<file path="src/rtl/mux_sel_arbiter_if.sv">
// Control bundle between the four source units, the arbiter and the downstream consumer.
// Latency: none (wires only); grant/sel are registered inside the arbiter, out_valid is combinational.
// Backpressure: out_ready from the consumer stalls the current owner's beat; no data travels here.
//
// Signals:
//   req[3:0]   per-requester request, held for the whole tenure
//   last[3:0]  per-requester final-beat flag, only the owner's bit matters
//   out_ready  consumer ready
//   grant[3:0] one-hot registered grant, zero while idle
//   sel[1:0]   registered mux select (owner index), holds last owner while idle
//   out_valid  owner is requesting while the arbiter is busy
//   busy       arbiter has an owner
interface mux_sel_arbiter_if;
  logic [3:0] req;
  logic [3:0] last;
  logic       out_ready;
  logic [3:0] grant;
  logic [1:0] sel;
  logic       out_valid;
  logic       busy;

  // Arbiter side.
  modport master (
    input  req,
    input  last,
    input  out_ready,
    output grant,
    output sel,
    output out_valid,
    output busy
  );

  // Source/consumer side.
  modport slave (
    output req,
    output last,
    output out_ready,
    input  grant,
    input  sel,
    input  out_valid,
    input  busy
  );
endinterface

</file>
<file path="src/rtl/mux_sel_arbiter.sv">
// Round-robin arbiter owning the select of a shared 4:1 mux, with a per-tenure burst cap.
// Latency: one cycle from request to grant; back-to-back tenures re-arbitrate with no idle bubble.
// Backpressure: out_ready low stalls the owner; beat count, grant and sel hold until it returns.
//
// Ports:
//   clk, rst_n   rising-edge clock, asynchronous active-low reset
//   bus          mux_sel_arbiter_if.master (req, last, out_ready in; grant, sel, out_valid, busy out)
module mux_sel_arbiter #(
  parameter int MAX_BURST = 4,   // beats per tenure, 1..7
  parameter int CNT_W     = 3    // 2**CNT_W > MAX_BURST
) (
  input  logic               clk,
  input  logic               rst_n,
  mux_sel_arbiter_if.master  bus
);

  typedef enum logic {
    ST_IDLE = 1'b0,
    ST_BUSY = 1'b1
  } state_e;

  state_e           state_q, state_d;
  logic [3:0]       grant_q, grant_d;
  logic [1:0]       sel_q, sel_d;
  logic [1:0]       rr_ptr_q, rr_ptr_d;
  logic [CNT_W-1:0] beat_cnt_q, beat_cnt_d;

  logic       is_busy;
  logic       owner_req;
  logic       out_valid;
  logic       xfer;
  logic       burst_done;
  logic       tenure_end;
  logic [1:0] scan_start;
  logic [1:0] scan_idx;
  logic       win_found;
  logic [1:0] win_idx;

  always_ff @(posedge clk or negedge rst_n) begin
    if (!rst_n) begin
      state_q    <= ST_IDLE;
      grant_q    <= 4'b0000;
      sel_q      <= 2'd0;
      rr_ptr_q   <= 2'd0;
      beat_cnt_q <= '0;
    end else begin
      state_q    <= state_d;
      grant_q    <= grant_d;
      sel_q      <= sel_d;
      rr_ptr_q   <= rr_ptr_d;
      beat_cnt_q <= beat_cnt_d;
    end
  end

  always_comb begin
    is_busy    = (state_q == ST_BUSY);
    owner_req  = bus.req[sel_q];
    out_valid  = is_busy && owner_req;
    xfer       = out_valid && bus.out_ready;
    // Counter holds beats already moved, so this beat is the cap when it reads MAX_BURST-1.
    burst_done = (beat_cnt_q == CNT_W'(MAX_BURST - 1));
    // An owner dropping req aborts the tenure; otherwise it ends on a beat that is last or hits the cap.
    tenure_end = is_busy && (!owner_req || (xfer && (bus.last[sel_q] || burst_done)));

    // From idle the scan starts at the stored pointer; when a tenure ends it starts just past
    // the owner, so the owner is considered last and only wins again if nobody else asks.
    scan_start = is_busy ? (sel_q + 2'd1) : rr_ptr_q;
    win_found  = 1'b0;
    win_idx    = 2'd0;
    scan_idx   = 2'd0;
    for (int i = 0; i < 4; i++) begin
      scan_idx = scan_start + 2'(i);
      if (!win_found && bus.req[scan_idx]) begin
        win_found = 1'b1;
        win_idx   = scan_idx;
      end
    end
  end

  always_comb begin
    state_d    = state_q;
    grant_d    = grant_q;
    sel_d      = sel_q;
    rr_ptr_d   = rr_ptr_q;
    beat_cnt_d = beat_cnt_q;

    case (state_q)
      ST_IDLE: begin
        if (win_found) begin
          state_d    = ST_BUSY;
          grant_d    = 4'b0001 << win_idx;
          sel_d      = win_idx;
          beat_cnt_d = '0;
        end
      end
      ST_BUSY: begin
        if (tenure_end) begin
          rr_ptr_d = sel_q + 2'd1;
          if (win_found) begin
            // Hand over directly; the new owner starts its tenure on the next edge.
            grant_d    = 4'b0001 << win_idx;
            sel_d      = win_idx;
            beat_cnt_d = '0;
          end else begin
            // sel keeps the previous owner while idle.
            state_d = ST_IDLE;
            grant_d = 4'b0000;
          end
        end else if (xfer) begin
          beat_cnt_d = beat_cnt_q + 1'b1;
        end
      end
      default: begin
        state_d = ST_IDLE;
        grant_d = 4'b0000;
      end
    endcase
  end

  assign bus.grant     = grant_q;
  assign bus.sel       = sel_q;
  assign bus.out_valid = out_valid;
  assign bus.busy      = is_busy;

endmodule

</file>
<file path="src/flat_wrapper.sv">
// flat-port wrapper written by rule: the top's interface ports become plain ports
module mux_sel_arbiter_flat 
#(
  parameter int MAX_BURST = 4,                            
  parameter int CNT_W     = 3                           
)
  (clk, rst_n, bus_req, bus_last, bus_out_ready, bus_grant, bus_sel, bus_out_valid, bus_busy);
  mux_sel_arbiter_if bus_i ();
  input  logic clk;
  input  logic rst_n;
  input wire logic [$bits(bus_i.req)-1:0] bus_req;
  input wire logic [$bits(bus_i.last)-1:0] bus_last;
  input wire logic [$bits(bus_i.out_ready)-1:0] bus_out_ready;
  output wire logic [$bits(bus_i.grant)-1:0] bus_grant;
  output wire logic [$bits(bus_i.sel)-1:0] bus_sel;
  output wire logic [$bits(bus_i.out_valid)-1:0] bus_out_valid;
  output wire logic [$bits(bus_i.busy)-1:0] bus_busy;
  assign bus_i.req = bus_req;
  assign bus_i.last = bus_last;
  assign bus_i.out_ready = bus_out_ready;
  assign bus_grant = bus_i.grant;
  assign bus_sel = bus_i.sel;
  assign bus_out_valid = bus_i.out_valid;
  assign bus_busy = bus_i.busy;
  mux_sel_arbiter #(.MAX_BURST(MAX_BURST), .CNT_W(CNT_W)) u_core (.clk(clk), .rst_n(rst_n), .bus(bus_i));
endmodule
</file>
<file path="config.mk">
export PLATFORM = asap7
export DESIGN_NAME = mux_sel_arbiter_flat
export DESIGN_NICKNAME = d
export VERILOG_FILES = /design/src/rtl/mux_sel_arbiter_if.sv /design/src/rtl/mux_sel_arbiter.sv /design/src/flat_wrapper.sv
export SDC_FILE = /design/constraint.sdc
export NUM_CORES = 1
export LEC_CHECK = 0
export BUFFER_PORTS_ARGS = -buffer_cell BUFx2_ASAP7_75t_R
export CAP_MARGIN = 25
export CORE_UTILIZATION = 55
export CORNER = BC
export DETAILED_ROUTE_END_ITERATION = 12
export PLACE_DENSITY = 0.8
export SLEW_MARGIN = 10
export SYNTH_ARGS = -nofsm -noshare
export SYNTH_HDL_FRONTEND = slang
export SYNTH_SLANG_ARGS = --single-unit
</file>
<file path="constraint.sdc">
# times in ps, capacitances in fF
create_clock -name clk -period 211 [get_ports clk]
set_clock_uncertainty 5 [all_clocks]
set_input_delay 10.55 -clock clk [delete_from_list [all_inputs] [get_ports clk]]
set_output_delay 10.55 -clock clk [all_outputs]
set_load 0.5 [all_outputs]
</file>
==> results of run 1 <==
## worst paths after layout
check	endpoint	slack, ps
setup / recovery	u_core.beat_cnt_q[1]	2
hold / removal	u_core.bus.sel[0]	8
setup reg to reg	u_core.beat_cnt_q[1]	2
hold reg to reg	u_core.beat_cnt_q[2]	33
max in group asynchronous	u_core.bus.busy	180
min in group clk	u_core.beat_cnt_q[0]	10
## flip-flops by register name, indices dropped and copies added (netlist names)
name,count
u_core.beat_cnt_q,3
u_core.bus.busy,1
u_core.bus.grant,4
u_core.bus.sel,2
u_core.rr_ptr_q,2
## power breakdown
part | total, mW | internal [mW] | leakage (nW) | switching [mW]
logic | 0.425 | 0.219 | 6.93 | 0.206
registers | 0.157 | 0.129 | 1.37 | 0.0283
clock network | 0.0709 | 0.0403 | 0.283 | 0.0305
## cell families (layout without fill, tap and decap cells)
logic type / Yosys count / count (layout) / synth area share (%)
flip-flops: 12 / 12 / 35.2
AND/OR/NAND/NOR: 34 / 34 / 24.9
other: 1 / 12 / 0.339
AO/OA/AOI/OAI: 30 / 30 / 27.9
XOR/XNOR: 1 / 1 / 1.24
buffers and inverters: 22 / 50 / 10.4
## layer usage
metal	wire length, um	global-route usage [%]
M2	89	12.9
M3	131	13.4
M4	15	2.06
M5	9	2.36
M6	0	0
M7	0	0
## cell type report
class,instances,area [um2]
Multi-Input combinational cell,65,7.00
Inverter,18,0.889
Fill cell,129,5.51
Timing Repair Buffer,28,2.20
Sequential cell,12,4.55
Clock buffer,4,0.394
Tap cell,34,0.991
Tie cell,12,0.525
## synth_stat cells, types with 3 or more instances
| library cell | count |
|---|---|
| INVx1 | 15 |
| DFFASRHQNx1 | 12 |
| OA21x2 | 8 |
| AND2x2 | 7 |
| AO21x1 | 6 |
| NAND2x1 | 6 |
| NOR2x1 | 4 |
| OR4x1 | 4 |
| AND3x1 | 3 |
| OAI22x1 | 3 |
| OR3x1 | 3 |
## worst max-delay path, delay by kind of cell (launching register included)
kind,cells,cell delay (ps)
and+or+nand+nor,2,61
AOI/OAI and AO/OA,3,56
DFF,1,45
buffers and inverters,2,26
## per-stage QoR
| step | worst slack, ps | instance area (um2) |
|---|---|---|
| 6_report | 2.00 | 16.5 |
| 5_1_grt | -2.50 | 16.5 |
| 4_1_cts | 1.18 | 16.4 |
| 2_1_floorplan | 10.9 | 13.4 |
| 3_3_place_gp | 6.98 | 15.7 |
| 3_5_place_dp | 4.22 | 15.7 |
## what timing repair did
item	4_1_cts	5_1_grt
hold buffers	3	0
resized for setup	0	1
endpoints found under the setup margin	0	2
endpoints found under the hold margin	12	0
setup buffers	0	2
==> results.json, run 1 <==
{
  "status": "complete, no violations",
  "grt_pass1_vias": 942,
  "fmax_mhz": 4780,
  "vias": 1028,
  "setup_violations": 0,
  "diodes": 0,
  "die_h_um": 6.85,
  "portBuffers": 18,
  "cts_buffers": 3,
  "cp_max_fo": 6,
  "gr-total-overflow": 0,
  "endpoint_kind": "flop",
  "finalSetupTns_ps": 0,
  "dpl.cell_count": 164,
  "htree_levels": 1,
  "cap_violations": 0,
  "rows": 17,
  "period_share_pct": 99.1,
  "netlist_area_um2": 12.9,
  "crit_type": "flop to flop",
  "synthFlopType": "DFFASRHQNx1",
  "detail_route.wl_per_cell_um": 1.42,
  "synth_area_leader_cell": "DFFASRHQNx1",
  "avgSynthCellArea_um2": 0.129,
  "p_per_area_nw_per_um2": 39500,
  "r2r_start": "u_core.bus.sel[0]",
  "rsz0062_at_grt": "true",
  "die_w_um": 6.85,
  "drcViolationCount": 0,
  "dieArea_um2": 46.9,
  "cp_common_cell": "OR3x2",
  "whs_ps": 8.38,
  "ys_seq_elements": 12,
  "hold_viol": 0,
  "gp_congestion": 0.496,
  "cpMaxStageDelayCell": "DFFASRHQNx1",
  "areaGrowthSynthToFinish_pct": 28.1,
  "finalWirelength_um": 245,
  "vias_per_cell": 5.94,
  "root_buffer": "BUFx2",
  "grt_pass1_wl_um": 390,
  "track_usage_pct": 6.33,
  "start_util_pct": 58.6,
  "p_leak_nw": 8.57,
  "yosysWarnings": 1,
  "reg2reg_depth": 7,
  "coreArea_um2": 22.1,
  "fin_util_pct": 75.0,
  "fin_crit_ps": 209,
  "clkSinkCount": 12,
  "tightest_slew_ps": 40.9,
  "worst_setup_path_start_kind": "flop",
  "hold_path_class": "input port to async pin",
  "ys_top_cells_by_area": "DFFASRHQNx1 35%, OA21x2 6.3%, INVx1 5.1%",
  "final_max_slew_viol_count": 0,
  "max_stage_delay_ps": 45,
  "drtAntennaViolNets": 0,
  "seq_area_frac_synth_pct": 35.2,
  "vdd_drop_max_mv": 12.8,
  "grt_max_degree": 13,
  "ioPinCount": 19,
  "layout_commonest_cell": "BUFx2",
  "async_reset_ff_share_pct": 100,
  "crit_arrival_ps": 221,
  "nets": 151,
  "clk_latency_ps": 31,
  "synthCells": 100,
  "final_cell_mix": "24 x BUFx2, 15 x INVx1, 12 x DFFASRHQNx1, 12 x TIEHIx1, 8 x OA21x2",
  "first_pass_iters": 3,
  "cts_tree": "built",
  "drive_above_1_share_pct": 43.9,
  "p_total_mw": 0.654,
  "crit_start": "u_core.bus.sel[0]",
  "drt_iter0_drc": 20,
  "cp.required_ps": 223,
  "ctsLongestPathBuffers": 2,
  "hpwl_um": 192,
  "relSlewSlack_pct": 87.2,
  "synth_cell_types": 33,
  "crit_path_cell_trace": "BUFx3 > INVx6 > OA211x2 > OR3x2 > OR3x2 > OA21x2 > OAI22x1",
  "yosysTopAreaCellShare_pct": 35.2,
  "layoutNonFillerInstCount": 173,
  "clk_pin_slew_worst_paths_ps": 18
}
No activity file was read; power rests on OpenSTA's default activity.
==> run 2, diff against run 1 <==
--- a/config.mk
+++ b/config.mk
@@ -7,10 +7,13 @@
 export LEC_CHECK = 0
 export BUFFER_PORTS_ARGS = -buffer_cell BUFx2_ASAP7_75t_R
 export CAP_MARGIN = 25
+export CORE_ASPECT_RATIO = 1.4
 export CORE_UTILIZATION = 55
 export CORNER = BC
+export CTS_CLUSTER_SIZE = 24
 export DETAILED_ROUTE_END_ITERATION = 12
 export PLACE_DENSITY = 0.8
+export REMOVE_ABC_BUFFERS = 1
 export SLEW_MARGIN = 10
 export SYNTH_ARGS = -nofsm -noshare
 export SYNTH_HDL_FRONTEND = slang
==> results.json, run 2 (synthesis results as in run 1) <==
{
  "status": "complete, no violations",
  "die_h_um": 7.73,
  "htree_levels": 1,
  "coreArea_um2": 21.9,
  "tightest_slew_ps": 39.2,
  "p_comb_share_pct": 65.7,
  "m2Wirelength_um": 83,
  "cp_max_fo": 9,
  "diodes": 0,
  "ff_latch_area_um2": 4.55,
  "p_per_area_nw_per_um2": 39600,
  "hold_viol": 0,
  "fin_crit_ps": 207,
  "p_total_mw": 0.660,
  "p_leak_nw": 8.47,
  "track_usage_pct": 7.28,
  "drtAntennaViolNets": 0,
  "first_pass_iters": 2,
  "detail_route.wl_per_cell_um": 1.42,
  "seqPwrFrac_pct": 23.8,
  "crit_arrival_ps": 218,
  "vias": 1037,
  "ioPinCount": 19,
  "grt_pass1_vias": 1041,
  "clkSinkCount": 12,
  "setup_violations": 0,
  "r2r_start": "u_core.bus.sel[1]",
  "portBuffers": 18,
  "cap_violations": 0,
  "root_buffer": "BUFx2",
  "dieArea_um2": 47.1,
  "power.internal_mw": 0.394,
  "r2r-end": "u_core.bus.grant[0]",
  "layoutNonFillerInstCount": 178,
  "vdd_drop_max_mv": 11.2,
  "multiInputGateArea_um2": 7.00,
  "wl_m4_um": 16,
  "endpoint_kind": "flop",
  "switching_power_mw": 0.267,
  "p_sw_share_pct": 40.4,
  "areaGrowthSynthToFinish_pct": 29.2,
  "rows": 20,
  "clk_latency_ps": 31,
  "nets": 150,
  "dpl.cell_count": 169,
  "grt_pass1_wl_um": 425,
  "n_fill_cell": 119,
  "cp_top_family": "simple AND/OR/NAND/NOR gates",
  "drcViolationCount": 0,
  "clk_pin_slew_worst_paths_ps": 17,
  "critPathBufInv": 1,
  "final_cell_mix": "24 x BUFx2, 15 x INVx1, 12 x DFFASRHQNx1, 12 x TIEHIx1, 8 x OA21x2",
  "relSlewSlack_pct": 87.8,
  "rsz0062_at_grt": "false",
  "hpwl_um": 205,
  "max_stage_delay_ps": 45,
  "worst_setup_path_start_kind": "flop",
  "place_ws_ps": -3.84,
  "wl_m3_um": 137,
  "largest_register_ffs": 4,
  "hold_path_class": "input port to async pin",
  "layout_commonest_cell": "BUFx2",
  "vias_per_cell": 5.83,
  "cts_tree": "built",
  "period_share_pct": 97.9,
  "cp.required_ps": 223,
  "cpMaxStageDelayCell": "DFFASRHQNx1",
  "fmax_mhz": 4840,
  "ctsLongestPathBuffers": 2,
  "crit_type": "flop to flop",
  "die_w_um": 6.10,
  "drt_iter0_drc": 11,
  "crit_path_cell_trace": "BUFx6f > XOR2x2 > NOR2x1 > OR4x1 > AND4x2 > OR3x1 > AOI22x1",
  "start_util_pct": 59.1,
  "cts_buffers": 3,
  "drive_above_1_share_pct": 43.5,
  "grt_max_degree": 13,
  "p_clk_share_pct": 10.6,
  "reg2reg_slack_ps": 4,
  "gp_congestion": 0.511,
  "reg2reg_depth": 7,
  "setup_slack_ps": 4.38,
  "final_max_slew_viol_count": 0,
  "gr-total-overflow": 0,
  "finalWirelength_um": 253
}
-- run 2: what timing repair did --
action | 4_1_cts | 5_1_grt
gates resized for setup | 0 | 1
setup buffers | 1 | 1
pin swaps | 0 | 1
setup endpoints to repair | 5 | 2
hold endpoints to repair | 12 | 0
hold buffers | 3 | 0
-- run 2: power by group through the flow --
stage	clock network (mW)	registers (mW)	logic [mW]
after floorplan	0	0.177	0.314
after global placement	0	0.167	0.403
after detailed placement	0	0.168	0.406
after CTS	0.0704	0.157	0.427
after global routing	0.0726	0.158	0.452
final	0.0699	0.157	0.434
-- run 2: worst max-delay path by stage --
stage | from | endpoint | slack (ps) | cells after the start
after detailed placement | u_core.bus.sel[0] | u_core.bus.grant[0] | -4 | 6
after global routing | u_core.bus.sel[1] | u_core.bus.grant[0] | 1 | 7
after CTS | u_core.bus.sel[1] | u_core.bus.grant[0] | 2 | 7
final | u_core.bus.sel[1] | u_core.bus.grant[0] | 4 | 7
after floorplan | u_core.bus.sel[0] | u_core.beat_cnt_q[1] | -9 | 5
after global placement | u_core.bus.sel[0] | u_core.bus.grant[0] | -1 | 6
-- run 2: area by class of cell --
type                       instances  area share, %
clock buffer                       4           2.36
inverter                          18           5.33
multi-input combinational         65           41.9
sequential                        12           27.2
tap                               40           6.99
tie                               12           3.14
timing repair buffer              27           13.0
-- run 2: stage by stage --
stage / hold slack (ps) / cell area, um2 / TNS, ps / util [%]
after floorplan: -11.4 / 12.9 / -10.4 / -
after global placement: 10.2 / 15.8 / -1.23 / 72.4
after detailed placement: 10.2 / 15.8 / -4.16 / 72.4
after CTS: 9.14 / 16.6 / 0 / 75.9
after global routing: 10.9 / 16.7 / 0 / 76.3
final: 9.60 / 16.7 / 0 / 76.3
-- run 2: layer usage --
| layer | GRT usage (%) | vias up | part of all wire [%] |
|---|---|---|---|
| M3 | 15.9 | 53 | 54 |
| M4 | 2.44 | 16 | 6.3 |
| M7 | 0 | - | 0 |
| M2 | 13.4 | 560 | 33 |
| M6 | 0 | 0 | 0 |
| M5 | 3.73 | 0 | 5.9 |
| M1 | - | 408 | - |
-- run 2: worst min-delay path, cell delays in order --
cell	delay, ps
BUFx2	10
BUFx2	12
BUFx2	11
BUFx2	25
